==> src/rtl/fb_pkg.sv <==
// rtl/fb_pkg.sv - shared frame-buffer widths, depth and arbiter grant encoding
package fb_pkg;

    localparam int FB_ADDR_W = 15;
    localparam int FB_DATA_W = 8;
    localparam int FB_WORDS  = 32768;

    typedef enum logic [1:0] {
        IDLE       = 2'd0,
        GRANT_DISP = 2'd1,
        GRANT_WR   = 2'd2,
        FORCE_WR   = 2'd3
    } fb_grant_e;

endpackage

==> src/rtl/fb_wr_fifo.sv <==
// rtl/fb_wr_fifo.sv - synchronous address+data write FIFO with occupancy output
module fb_wr_fifo #(
    parameter int AW    = 15,
    parameter int DW    = 8,
    parameter int DEPTH = 4
) (
    input  logic                   clk,
    input  logic                   rst_n,
    input  logic                   push,
    input  logic [AW-1:0]          push_addr,
    input  logic [DW-1:0]          push_data,
    input  logic                   pop,
    output logic [AW-1:0]          head_addr,
    output logic [DW-1:0]          head_data,
    output logic                   full,
    output logic                   empty,
    output logic [$clog2(DEPTH):0] level
);

    localparam int PW = $clog2(DEPTH);
    localparam int LW = PW + 1;

    logic [AW+DW-1:0] mem [DEPTH];
    logic [PW-1:0]    wr_ptr;
    logic [PW-1:0]    rd_ptr;
    logic             push_ok;
    logic             pop_ok;

    assign full    = (level == LW'(DEPTH));
    assign empty   = (level == '0);
    assign push_ok = push && !full;
    assign pop_ok  = pop && !empty;

    // Storage carries no reset; a reset only rewinds the pointers, discarding contents.
    always_ff @(posedge clk) begin
        if (push_ok) begin
            mem[wr_ptr] <= {push_addr, push_data};
        end
    end

    always_ff @(posedge clk or negedge rst_n) begin
        if (!rst_n) begin
            wr_ptr <= '0;
            rd_ptr <= '0;
            level  <= '0;
        end else begin
            if (push_ok) begin
                wr_ptr <= wr_ptr + PW'(1);
            end
            if (pop_ok) begin
                rd_ptr <= rd_ptr + PW'(1);
            end
            case ({push_ok, pop_ok})
                2'b10:   level <= level + LW'(1);
                2'b01:   level <= level - LW'(1);
                default: level <= level;
            endcase
        end
    end

    assign {head_addr, head_data} = mem[rd_ptr];

endmodule

==> src/rtl/fb_port_arbiter.sv <==
// rtl/fb_port_arbiter.sv - display-priority arbiter sharing one frame-buffer BRAM port with buffered camera writes
module fb_port_arbiter
    import fb_pkg::*;
#(
    parameter int ADDR_W     = FB_ADDR_W,
    parameter int DATA_W     = FB_DATA_W,
    parameter int FIFO_DEPTH = 4,
    parameter int STARVE_MAX = 16
) (
    input  logic                          clk,
    input  logic                          rst_n,
    input  logic                          disp_req,
    input  logic [ADDR_W-1:0]             disp_addr,
    output logic [DATA_W-1:0]             disp_rdata,
    output logic                          disp_rvalid,
    output logic                          disp_miss,
    input  logic                          wr_valid,
    output logic                          wr_ready,
    input  logic [ADDR_W-1:0]             wr_addr,
    input  logic [DATA_W-1:0]             wr_data,
    output logic [ADDR_W-1:0]             bram_addr,
    output logic                          bram_we,
    output logic [DATA_W-1:0]             bram_wdata,
    input  logic [DATA_W-1:0]             bram_rdata,
    output logic [$clog2(FIFO_DEPTH):0]   fifo_level,
    output logic [7:0]                    starve_events
);

    localparam int SW = $clog2(STARVE_MAX);

    fb_grant_e         grant;
    logic              fifo_full;
    logic              fifo_empty;
    logic              push;
    logic              pop;
    logic [ADDR_W-1:0] head_addr;
    logic [DATA_W-1:0] head_data;
    logic [SW-1:0]     starve_cnt;
    logic              rd_pend;
    logic              miss_pend;
    logic [DATA_W-1:0] rdata_q;

    assign wr_ready = rst_n && !fifo_full;
    assign push     = wr_valid && !fifo_full;
    assign pop      = (grant == GRANT_WR) || (grant == FORCE_WR);

    fb_wr_fifo #(
        .AW    (ADDR_W),
        .DW    (DATA_W),
        .DEPTH (FIFO_DEPTH)
    ) u_wr_fifo (
        .clk       (clk),
        .rst_n     (rst_n),
        .push      (push),
        .push_addr (wr_addr),
        .push_data (wr_data),
        .pop       (pop),
        .head_addr (head_addr),
        .head_data (head_data),
        .full      (fifo_full),
        .empty     (fifo_empty),
        .level     (fifo_level)
    );

    always_comb begin
        grant = IDLE;
        if (disp_req && !fifo_empty && (starve_cnt == SW'(STARVE_MAX - 1))) begin
            grant = FORCE_WR;
        end else if (disp_req) begin
            grant = GRANT_DISP;
        end else if (!fifo_empty) begin
            grant = GRANT_WR;
        end
    end

    // Two-stage read pipe: address lands on the BRAM one cycle after the slot, data one cycle later.
    always_ff @(posedge clk or negedge rst_n) begin
        if (!rst_n) begin
            bram_addr     <= '0;
            bram_we       <= 1'b0;
            bram_wdata    <= '0;
            rd_pend       <= 1'b0;
            miss_pend     <= 1'b0;
            disp_rvalid   <= 1'b0;
            disp_miss     <= 1'b0;
            rdata_q       <= '0;
            starve_cnt    <= '0;
            starve_events <= '0;
        end else begin
            bram_we   <= pop;
            rd_pend   <= (grant == GRANT_DISP);
            miss_pend <= (grant == FORCE_WR);
            if (grant == GRANT_DISP) begin
                bram_addr <= disp_addr;
            end else if (pop) begin
                bram_addr  <= head_addr;
                bram_wdata <= head_data;
            end

            disp_rvalid <= rd_pend;
            disp_miss   <= miss_pend;
            if (disp_rvalid) begin
                rdata_q <= bram_rdata;
            end

            if (pop || fifo_empty) begin
                starve_cnt <= '0;
            end else begin
                starve_cnt <= starve_cnt + SW'(1);
            end
            if ((grant == FORCE_WR) && (starve_events != 8'hFF)) begin
                starve_events <= starve_events + 8'd1;
            end
        end
    end

    // Live BRAM data in the valid cycle, otherwise the last delivered pixel is held.
    assign disp_rdata = disp_rvalid ? bram_rdata : rdata_q;

endmodule
==> config.mk <==
export PLATFORM = ihp-sg13g2
export DESIGN_NAME = fb_port_arbiter
export DESIGN_NICKNAME = d
export VERILOG_FILES = /design/src/rtl/fb_pkg.sv /design/src/rtl/fb_wr_fifo.sv /design/src/rtl/fb_port_arbiter.sv
export SDC_FILE = /design/constraint.sdc
export NUM_CORES = 1
export LEC_CHECK = 0
export BUFFER_PORTS_ARGS = -buffer_cell sg13g2_buf_4
export CORE_AREA = 20 20 199 202
export DETAILED_ROUTE_END_ITERATION = 16
export DIE_AREA = 0 0 219 222
export HOLD_SLACK_MARGIN = 0.03
export PLACE_DENSITY_LB_ADDON = 0.1
export SETUP_SLACK_MARGIN = 0.5
export SLEW_MARGIN = 20
export SYNTH_ARGS = -nofsm -noshare
export SYNTH_HDL_FRONTEND = slang
export SYNTH_HIERARCHICAL = 1
export SYNTH_SLANG_ARGS = --single-unit
==> constraint.sdc <==
create_clock -name clk -period 3.15 [get_ports clk]
set_clock_uncertainty 0.1 [all_clocks]
set_input_delay 0.63 -clock clk [delete_from_list [all_inputs] [get_ports clk]]
set_output_delay 0.63 -clock clk [all_outputs]
set_load 0.05 [all_outputs]
# Word-level counts from Yosys, hierarchy flattened
# Memories as Yosys holds them, arrays and structs flattened.
# Cells that the tools add are included.
# word_totals
ff_bits,55
latchBits,0
ramBits,92
rom_bits,0
input_bits,50
out_inout_bits,46
wordCells,54
n_memories,1
# classes
n_addsub,6
n_mul,0
n_div,0
magnitude_cmp,0
n_eq_ne,8
shifts,0
muxes,10
bitwise_logic,1
reduce_logical,15
# memory_table
memory,depth,width,read_ports,rd_ports_with_merged_regs,wr,line,source
u_wr_fifo.mem,4,23,1,0,1,fb_wr_fifo.sv:23,logic [AW+DW-1:0] mem [DEPTH];
# op_table
cell,count
$mux W15,2
$add A8 B1 Y8 const B,1
$mux W8,1
$ne A8 B8 Y1 const B,1
$logic_and A1 B1 Y1,7
$eq A2 B2 Y1 const B,3
$mux W2,3
$pmux W3 S2,1
$add A2 B1 Y2 const B,2
$add A4 B1 Y4 const B,1
$eq A2 B1 Y1 const B,2
$eq A4 B4 Y1 const B,1
$mux W4,1
$reduce_bool A2 Y1,2
$add A3 B1 Y3 const B,1
$eq A3 B3 Y1 const B,1
$logic_not A3 Y1,1
$sub A3 B1 Y3 const B,1
$logic_not A1 Y1,2
$logic_or A1 B1 Y1,2
$mux W1,2
$reduce_and A2 Y1,1
$not A1 Y1,1

# Depth between registers and ports, before layout
# Gate-level depths: netlist of run 1.
# depth
word_depth,10
depth_mapped,9
depth_no_buf,8

# By module
# The synthesis of run 1 kept the hierarchy.
# modules_own_cells
mod,instances,cells_each,area_per_inst_um2,seq_area_each_um2
fb_wr_fifo,1,271,8117.6,4849.9
fb_port_arbiter,1,161,3593.8,2351.5

# Worst setup path before layout of run 1
# No wires, ideal clock.
# synth_timing
path_type,input -> register
start,in wr_valid
end,mem u_wr_fifo/mem[0][10] in the netlist's numbering
setup_ns,0.122
arrival_time_ns,1.596
required_time_ns,2.928
path_slack_ns,1.333
cell_stages,5
n_path_buf,1
path_cell_list,nor2b_1 > inv_1 > nor4_2 > buf_8 > mux2_1
# synth_via
elab_chain_cells,4
# synth_lines
element,line,source
start: declaration,fb_port_arbiter.sv:17,"input logic wr_valid,"
$logic_and A1 B1 Y1,fb_port_arbiter.sv:44,assign push = wr_valid && !fifo_full;
$logic_and A1 B1 Y1,fb_wr_fifo.sv:31,assign push_ok = push && !full;
$mux W1,fb_wr_fifo.sv:36,if (push_ok) begin
$mux W1 (not written as such),fb_wr_fifo.sv:37,"mem[wr_ptr] <= {push_addr, push_data};"
end: declaration,fb_wr_fifo.sv:23,
# No other way between the ends.

# Worst setup path in the final report of run 1
# layout_timing
start,reg u_wr_fifo.level[0]
end,mem u_wr_fifo/mem[0][17] in the netlist's numbering
# layout_via
elab_chain_cells,6
# layout_lines
element,line,source
start: declaration,fb_wr_fifo.sv:17,output logic [$clog2(DEPTH):0] level
start signal: assignment,fb_wr_fifo.sv:54,2'b10: level <= level + LW'(1);
start signal: assignment,fb_wr_fifo.sv:55,2'b01: level <= level - LW'(1);
start signal: assignment,fb_wr_fifo.sv:56,default: level <= level;
$eq A3 B3 Y1,fb_wr_fifo.sv:29,assign full = (level == LW'(DEPTH));
named net fifo_full,fb_port_arbiter.sv:32,logic fifo_full;
$logic_not A1 Y1,fb_port_arbiter.sv:44,
$logic_and A1 B1 Y1,fb_port_arbiter.sv:44,
named net push,fb_port_arbiter.sv:34,logic push;
$logic_and A1 B1 Y1,fb_wr_fifo.sv:31,
$mux W1,fb_wr_fifo.sv:36,
$mux W1 (not written as such),fb_wr_fifo.sv:37,
# The timed path passes the listed nets, and every way through them passes these cells.

==> results of run 1 <==
-- registers in the layout (all words and copies together), names as in the netlist --
signal,count
u_wr_fifo/level,3
rd_pend,1
rdata_q,8
starve_events,8
miss_pend,1
starve_cnt,4
bram_addr,15
disp_rvalid,1
bram_wdata,8
u_wr_fifo/wr_ptr,2
disp_miss,1
u_wr_fifo/mem,92
u_wr_fifo/rd_ptr,2
bram_we,1
-- power groups by stage --
| stage | Sequential, W | Clock (W) | Combinational (W) |
|---|---|---|---|
| after floorplan | 0.00413 | 0 | 0.00138 |
| after global placement | 0.00397 | 0 | 0.00205 |
| after detailed placement | 0.00399 | 0 | 0.00207 |
| after global routing | 0.00403 | 0.00230 | 0.00220 |
| final | 0.00396 | 0.00217 | 0.00204 |
| after CTS | 0.00397 | 0.00221 | 0.00208 |
-- path summary, 6_finish.rpt --
| kind | startpoint | end | cells after the start |
|---|---|---|---|
| setup / recovery | u_wr_fifo/level[0] | u_wr_fifo/mem[0][17] | 8 |
| hold / removal | miss_pend | disp_miss | 0 |
| setup reg to reg | u_wr_fifo/level[0] | u_wr_fifo/mem[0][17] | 8 |
| hold reg to reg | miss_pend | disp_miss | 0 |
| max in group asynchronous | rst_n | bram_addr[8] | 5 |
| min in group asynchronous | rst_n | bram_wdata[4] | 2 |
-- placed cells by master, fill, tap and decap left out, types with 4 or more instances in the layout --
cell type  count
buf_16        16
xnor2_1        4
buf_8         33
buf_4         95
buf_1         39
nand2b_1       5
mux2_2         7
o21ai_1       21
nand2_1        8
a21oi_1        7
a22oi_1       15
mux2_1       106
tiehi         92
mux4_1        23
nor2_1         8
nand4_1        4
inv_1         33
nor2b_1        7
dfrbpq_1     147
-- area by class of cell --
type | instances | area, µm²
Clock inverter | 13 | 70.8
Sequential cell | 147 | 7200
Timing Repair Buffer | 134 | 1660
Fill cell | 1776 | 16500
Multi-Input combinational cell | 239 | 4000
Tie cell | 92 | 668
Clock buffer | 49 | 1500
Inverter | 21 | 120
-- critical path, delay by kind of cell, from the launching register on --
family | cells | cell delay (ns)
buffers and inverters | 3 | 0.53
flip-flops | 1 | 0.22
multiplexers | 1 | 0.22
AND/OR/NAND/NOR | 4 | 0.78
-- cell families after synthesis --
| kind of cell | Yosys count | share of synthesized area (%) |
|---|---|---|
| muxes | 136 | 25.1 |
| DFF | 147 | 61.5 |
| AOI/OAI and AO/OA | 47 | 4.02 |
| buffers and inverters | 45 | 4.32 |
| xor gates and xnor gates | 6 | 0.744 |
| other | 1 | 0.0620 |
| and+or+nand+nor | 50 | 4.26 |
-- per-layer routing --
layer,GRT usage [%],vias to the layer above
Metal5,0,-
Metal3,10.2,20
Metal4,0,0
Metal2,15.2,1808
Metal1,-,2135
-- through the flow --
stage / setup WS [ns] / hold WS (ns) / power (W) / utilization, % / instances
after floorplan: 1.33 / 0.0836 / 0.00551 / - / 523
after global placement: 0.827 / 0.0861 / 0.00603 / 43.0 / 633
after detailed placement: 0.783 / 0.0866 / 0.00606 / 43.0 / 633
after CTS: 1.10 / 0.0933 / 0.00826 / 48.0 / 695
after global routing: 0.934 / 0.100 / 0.00853 / 48.0 / 695
final: 1.17 / 0.0918 / 0.00817 / 48.0 / 695
==> qor.yml, run 1 <==
crit_chain: "nor2_2, nand2_2, inv_4, nor2b_1, inv_1, nor4_2, buf_1, mux2_1"
crit_required_ns: 3.30
portBuffers: 95
synth_seq_cells: 147
ant_nets: 0
num_vias: 3963
synth_common_cells: "dfrbpq_1 (147), mux2_1 (106), mux4_1 (23), o21ai_1 (21), inv_1 (20)"
clkPwrFrac_pct: 26.5
wl_metal3_mm: 10.0
syn_to_final_growth_pct: 30.0
power_frac_seq_pct: 48.5
layout-drive-gt1-share_pct: 23.0
yosysMostFrequentCell: "dfrbpq_1"
cap_viol_max_count: 0
violations: "max-fanout violations"
drtIter0Drc: 201
rows: 47
netlist_instances: 432
synth_top_area_cell: "dfrbpq_1"
ys_seq_area_share_pct: 61.5
hpwl_mm: 16.3
finalWirelength_mm: 21.7
core_area_um2: 31700
synth_flop_cell: "dfrbpq_1"
cts_setup_buffers: 0
synth_top_area_share_pct: 61.5
die_h_um: 222
hp-class: "reg2reg"
finalHoldViolCount: 0
cts_sinks: 147
place_congestion: 0.526
fmax_mhz: 505
design_area_um2: 15200
via_per_inst: 5.70
synth.avg_cell_area_um2: 27.1
vdd_drop_max_uv: 4960
p_int_w: 0.00630
ys_types: 34
initial_core_util_pct: 36.9
numCtsBuffers: 49
crit_fanout: 8
cts_root_buffer: "buf_8"
crit_path_top_delay_cell: "nor4_2"
arrival_ns: 2.13
p_comb_share_pct: 25.0
p_sw_w: 0.00187
first_pass_iters: 4
tns_ns: 0
clock_latency_ns: 0.37
cellLeakagePower_nw: 1150
tap_cells: 0
ys_warn_count: 4
top_layer: "Metal4"
fin_crit_sh_pct: 62.8
tightest_slew_ns: 0.534
antenna_found_initial: 0
die_w_um: 219
clk_pin_slew_ns: 0.03
overflow: 0
grtUsageTotal_pct: 6.19
grt_setup_unrepaired: "false"
h-tree-depth: 5
hold_buffers: 0
finalSetupViolCount: 0
grt_max_degree: 17
dieArea_um2: 48600
startpoint_type: "flop"
swShare_pct: 22.9
placed_area_um2: 13600
status: "complete, but fails checks"
power.density_nw_per_um2: 537
diodes: 0
max_stage_delay_ns: 0.44
drc_errors: 0
io_pins: 96
maxSlewHeadroom_pct: 78.7
synthTopCellsByArea: "dfrbpq_1 (61%), mux2_1 (16%), mux4_1 (7.5%)"
tritoncts: "done"
wl_metal2_mm: 11.5
netlist_area_um2: 11700
slew_violations: 0
grt_pass1_vias: 4515
fin_crit_ns: 1.98
cts_max_path_buffers: 3
post_cts_resized: 0
endpoint_kind: "flop"
r2r_slack_ns: 1.17
wl_metal4_um: 214
grt_pass1_wl_mm: 33.3
crit_type: "reg2reg"
drv_fanout: 1
final_nets: 734
wl_per_cell_um: 31.2
Note: power is estimated with default switching activity, not from simulation.
==> inputs of run 2 (changes only) <==
Clock period 3.15 ns to 1.83 ns, I/O delays scaled along.
==> run 2 against run 1 <==
  * The run still ends with max-fanout violations unresolved
  * Critical path depth is 5 lower
  * Flip-flop and latch count stayed put
  * Sequential share of layout area is 2.9 points lower
  * Power is 78% higher
  * Clock-buffer cell count stayed put
  * Register-to-register slack worse by 0.62 ns
  * Cell count is 8.6% higher
  * Critical endpoint is now disp_rdata[6]
  * Largest power group unchanged
==> qor.yml, run 2 (synthesis results as in run 1) <==
status: "complete, but fails checks"
violations: "max-fanout violations"
p_sw_w: 0.00333  # +78%
portBuffers: 95  # unchanged
first_pass_iters: 5  # +1
grt_pass1_vias: 4592  # +1.7%
post-place-ws_ns: 0.194  # -0.588 ns
placed_area_um2: 13800  # +1.0%
clk_pin_slew_ns: 0.03  # about the same
drv_fanout: 1  # unchanged
maxSlewHeadroom_pct: 88.1  # +9.4 points
syn_to_final_growth_pct: 38.7
seq_area_um2: 7220  # +0.20%
startpoint_type: "flop"
fin_crit_ns: 1.41
hp-class: "in2reg"
p_comb_share_pct: 27.4  # +2.4 points
overflow: 0  # unchanged
design_area_um2: 16200  # +6.7%
num_vias: 4087  # +3.1%
final_common_cell: "dfrbpq_1"
die_h_um: 222  # unchanged
worstHoldStart: "disp_addr[1]"
slew_violations: 0  # unchanged
drc_errors: 0  # unchanged
rows: 47  # unchanged
antenna_found_initial: 0  # unchanged
tritoncts: "done"
multi_input_area_um2: 4030  # +0.77%
die_w_um: 219  # unchanged
cap_viol_max_count: 0  # unchanged
wl_per_cell_um: 29.7  # -5.0%
layout-drive-gt1-share_pct: 28.1  # +5.1 points
power_frac_seq_pct: 46.9  # -1.6 points
clock_latency_ns: 0.38  # about the same
vdd_drop_max_uv: 5230  # +5.4%
finalHoldViolCount: 0  # unchanged
io_pins: 96  # unchanged
hpwl_mm: 16.4  # +0.85%
swShare_pct: 22.8  # -0.044 points
largest_reg_flops: 92  # unchanged
initial_core_util_pct: 36.9  # unchanged
r2r-end: "u_wr_fifo/level[0]"
diodes: 0  # unchanged
power.density_nw_per_um2: 897  # +67%
crit_fanout: 8  # unchanged
arrival_ns: 0.94  # -1.19 ns
hold_slack_ns: 0.0697  # -0.0222 ns
tap_cells: 0  # unchanged
h-tree-depth: 5  # unchanged
drtIter0Drc: 95  # -53%
cp-endpoint: "disp_rdata[6]"
finalSetupViolCount: 0  # unchanged
crit_type: "reg2out"
grt_pass1_wl_mm: 33.6  # +0.71%
tns_ns: 0  # unchanged
cts_root_buffer: "buf_8"
r2r_slack_ns: 0.55  # -0.62 ns
r2r_start: "starve_cnt[2]"
ant_nets: 0  # unchanged
startpoint: "disp_rvalid"
cts_sinks: 147  # unchanged
place_congestion: 0.533  # +1.3%
tightest_slew_ns: 0.298  # -0.236 ns
p_int_w: 0.0112  # +78%
via_per_inst: 5.41  # -5.1%
endpoint_kind: "primary output"
grt_max_degree: 17  # unchanged
largestRegisters: "u_wr_fifo/mem: 92 flops, bram_addr: 15 flops"
setup_ws_ns: 0.421  # -0.749 ns
cts_max_path_buffers: 3  # unchanged
cellLeakagePower_nw: 1110  # -3.1%
grtUsageTotal_pct: 6.25  # +0.056 points
finalWirelength_mm: 22.4  # +3.2%
clkPwrFrac_pct: 25.7  # -0.8 points
mostFrequentLayoutCells: "dfrbpq_1 (139), mux2_1 (106), tiehi (92)"
regMostFlops: "u_wr_fifo/mem"
grt_setup_unrepaired: "true"
core_area_um2: 31700  # unchanged
placedCellCount: 639  # +0.95%
dieArea_um2: 48600  # unchanged
fin_crit_sh_pct: 77.0
rr_worst_depth: 9  # +1
fillers: 1697  # -4.4%
crit_required_ns: 1.36  # -1.94 ns
final_nets: 794  # +8.2%
fin_cells: 755  # +8.6%
numCtsBuffers: 49  # unchanged
fmax_mhz: 710
-- run 2: worst min-delay path by stage --
stage,end,slack [ns],depth (start not counted)
2_1_floorplan,disp_miss,0.08,0
3_3_place_gp,disp_rvalid,0.09,0
3_5_place_dp,disp_rvalid,0.09,0
4_1_cts,bram_addr[1],0.04,3
5_1_grt,u_wr_fifo/mem[2][3],0.04,2
6_report,bram_addr[1],0.07,3
-- run 2: area by class of cell --
type	count	share of cell area, %
clock inverters	13	0.436
repair buffers	194	16.2
flip-flops and latches	147	44.4
multi-input cells	239	24.8
inverters	21	0.748
clock buffers	49	9.26
tie cells	92	4.11
-- run 2: per-stage QoR --
stage               total power (W)  util [%]
floorplan                   0.00953         -
global placement             0.0104      43.5
detailed placement           0.0105      43.5
CTS                          0.0144      49.5
global route                 0.0152      51.2
finish                       0.0146      51.2
-- run 2: metal layers --
metal	track usage (%)	wire length (µm)
Metal5	0	0
Metal3	10.2	10200
Metal4	0	93
Metal2	15.4	12100
-- run 2: power groups by stage --
stage               logic (W)  clock network (W)  registers [W]
floorplan             0.00241                  0        0.00711
global placement      0.00358                  0        0.00687
detailed placement    0.00360                  0        0.00690
CTS                   0.00375            0.00379        0.00687
global route          0.00427            0.00395        0.00697
finish                0.00399            0.00374        0.00684
-- run 2: repair_timing --
item | CTS | global route
endpoints found under the hold margin | 0 | 2
pin swaps | 4 | 9
hold buffers | 0 | 2
gates cloned | 0 | 0
endpoints found under the setup margin | 113 | 111
gates resized for setup | 25 | 42
setup buffers | 22 | 30
-- run 2: critical path: stages, from the launching register on --
cell	delay, ns
dfrbpq_2	0.19
buf_8	0.09
mux2_1	0.19
buf_8	0.10
==> inputs of run 3 (changes only) <==
Clock period 1.83 ns to 1.2 ns, I/O delays scaled along.
==> run 3 against run 2 <==
  * The run ends with negative hold slack, max-fanout violations, negative setup slack unresolved
  * Critical path type unchanged
  * Hold slack worse by 0.080 ns
  * Largest cell class unchanged
  * Die area is the same
  * Global-route usage up 0.37 points
  * Critical endpoint unchanged
==> qor.yml, run 3 (synthesis results as in run 1) <==
portBuffers: 95  # unchanged
wl_metal3_mm: 10.4  # +2.4%
wl_metal2_mm: 13.1  # +8.1%
rows: 47  # unchanged
layout-drive-gt1-share_pct: 35.8  # +7.7 points
grt_pass1_vias: 5049  # +10%
startpoint_type: "flop"
path_delay_family: "multiplexers"
finalSetupViolCount: 96  # +96
clkPwrFrac_pct: 23.7  # -2.0 points
seq_area_um2: 7270  # +0.78%
cellLeakagePower_nw: 1030  # -7.6%
finalWirelength_mm: 23.8  # +6.4%
antenna_found_initial: 0  # unchanged
numCtsBuffers: 49  # unchanged
power.density_nw_per_um2: 1280  # +43%
num_vias: 4478  # +9.6%
grtUsageTotal_pct: 6.62  # +0.37 points
violations: "negative hold slack, max-fanout violations, negative setup slack"
tap_cells: 0  # unchanged
cts_sinks: 147  # unchanged
max_stage_delay_ns: 0.20  # about the same
io_pins: 96  # unchanged
ant_nets: 0  # unchanged
setup_ws_ns: -0.0966  # -0.518 ns
total_power_w: 0.0241  # +65%
wl_per_cell_um: 27.9  # -6.1%
swShare_pct: 22.6  # -0.28 points
via_per_inst: 5.24  # -3.2%
power_frac_seq_pct: 43.5  # -3.4 points
p_comb_share_pct: 32.8  # +5.4 points
tns_ns: -3.06  # -3.06 ns
fin_crit_sh_pct: 108
regMostFlops: "u_wr_fifo/mem"
cp_num_buf_inv: 2  # unchanged
status: "complete, but fails checks"
h-tree-depth: 5  # unchanged
crit_type: "reg2out"
hold_buffers: 38  # +38
grt_setup_unrepaired: "true"
diodes: 0  # unchanged
cts_root_buffer: "buf_8"
clock_latency_ns: 0.37  # about the same
hpwl_mm: 16.7  # +1.3%
finalHoldViolCount: 1  # +1
initial_core_util_pct: 36.9  # unchanged
hold_slack_ns: -0.0104  # -0.0801 ns
syn_to_final_growth_pct: 60.2
cap_viol_max_count: 0  # unchanged
drc_errors: 0  # unchanged
crit_path_top_delay_cell: "mux2_2"
first_pass_iters: 4  # -1
vdd_drop_max_uv: 17600  # +240%
largest_reg_flops: 92  # unchanged
endpoint_kind: "primary output"
final_nets: 894  # +13%
core_area_um2: 31700  # unchanged
tightest_slew_ns: 0.218  # -0.0805 ns
tritoncts: "done"
p_int_w: 0.0187  # +66%
dieArea_um2: 48600  # unchanged
place_congestion: 0.534  # about the same
crit_required_ns: 0.86  # -0.50 ns
crit_path_frequent_cell: "buf_8"
arrival_ns: 0.96  # +0.02 ns
final_common_cell: "dfrbpq_1"
crit_fanout: 8  # unchanged
maxSlewHeadroom_pct: 91.3  # +3.2 points
crit_chain: "buf_8, mux2_2, buf_8"
cts_max_path_buffers: 3  # unchanged
die_h_um: 222  # unchanged
drv_fanout: 1  # unchanged
drtIter0Drc: 122  # +28%
multi_input_area_um2: 4100  # +1.7%
wl_metal4_um: 296  # +220%
fmax_mhz: 771
p_sw_w: 0.00544  # +63%
fin_crit_ns: 1.30
slew_violations: 0  # unchanged
hp-class: "in2reg"
grt_max_degree: 17  # unchanged
die_w_um: 219  # unchanged
grt_pass1_wl_mm: 36.2  # +7.9%
fillers: 1511  # -11%
mostFrequentLayoutCells: "dfrbpq_1 (108), buf_8 (105), mux2_1 (98)"
largestRegisters: "u_wr_fifo/mem: 92 flops, bram_addr: 15 flops"
clk_pin_slew_ns: 0.03  # about the same
overflow: 0  # unchanged
utilization_pct: 59.1  # +7.9 points
==> run 3: changes by cell type in the layout (fill, tap and decap cells not counted), sizes merged <==
cell	previous run	this run
buf	241	305
dlygate4sd3	2	38
==> run 3: worst paths after layout <==
kind                                    start                to  slack (ns)  depth (start not counted)
max reg2reg                u_wr_fifo/level[0]  starve_events[2]       -0.07                          9
min in group asynchronous               rst_n  starve_events[1]        0.11                          2
min reg2reg                         miss_pend         disp_miss        0.10                          0
min                                  disp_req         miss_pend       -0.01                          3
max in group asynchronous               rst_n      bram_addr[8]        0.62                          3
max                               disp_rvalid     disp_rdata[6]        -0.1                          3
==> run 3: worst register-to-register path, stage by stage (launching register included) <==
cell and delay [ns]:
dfrbpq_2 0.18, buf_2 0.07, buf_1 0.07, nor3_2 0.17
buf_2 0.13, nand2b_2 0.10, nor2_2 0.06, buf_1 0.09
nand2_2 0.03, mux2_1 0.15
==> run 3: final cells by class <==
| cell class | instances | share of cell area, % |
|---|---|---|
| Timing Repair Buffer | 294 | 26.8 |
| Clock inverter | 13 | 0.377 |
| Tie cell | 92 | 3.56 |
| Clock buffer | 49 | 8.02 |
| Multi-Input combinational cell | 239 | 21.8 |
| Inverter | 21 | 0.677 |
| Sequential cell | 147 | 38.8 |
==> run 3: what timing repair did <==
item                                    in CTS  in global routing
hold endpoints to repair                   110                  2
endpoints found under the setup margin     190                191
pin swaps                                   25                  8
gates resized for setup                    156                 26
setup buffers                               58                 22
==> run 3: power groups by stage <==
| stage | Clock [W] | Sequential [W] | Combinational, W |
|---|---|---|---|
| final | 0.00572 | 0.0105 | 0.00791 |
| after global routing | 0.00604 | 0.0107 | 0.00838 |
| after CTS | 0.00579 | 0.0105 | 0.00765 |
| after detailed placement | 0 | 0.0104 | 0.00617 |
| after global placement | 0 | 0.0104 | 0.00612 |
| after floorplan | 0 | 0.0109 | 0.00376 |
==> run 3: layer usage <==
layer / vias to the layer above / track usage (%) / share of wire (%)
Metal5: - / 0 / 0
Metal3: 34 / 10.5 / 44
Metal4: 0 / 0.120 / 1.2
Metal2: 1978 / 16.6 / 55
Metal1: 2466 / - / -
==> run 3: metrics by stage <==
| step | setup WS [ns] | std cells | cell area (µm²) | hold WS [ns] |
|---|---|---|---|---|
| final | -0.0966 | 855 | 18800 | -0.0104 |
| after global routing | -0.167 | 855 | 18800 | -0.0408 |
| after CTS | -0.119 | 833 | 18400 | -0.0344 |
| after detailed placement | -0.0761 | 675 | 14500 | 0.0879 |
| after global placement | -0.0658 | 675 | 14500 | 0.0853 |
| after floorplan | -0.290 | 523 | 12500 | 0.0836 |
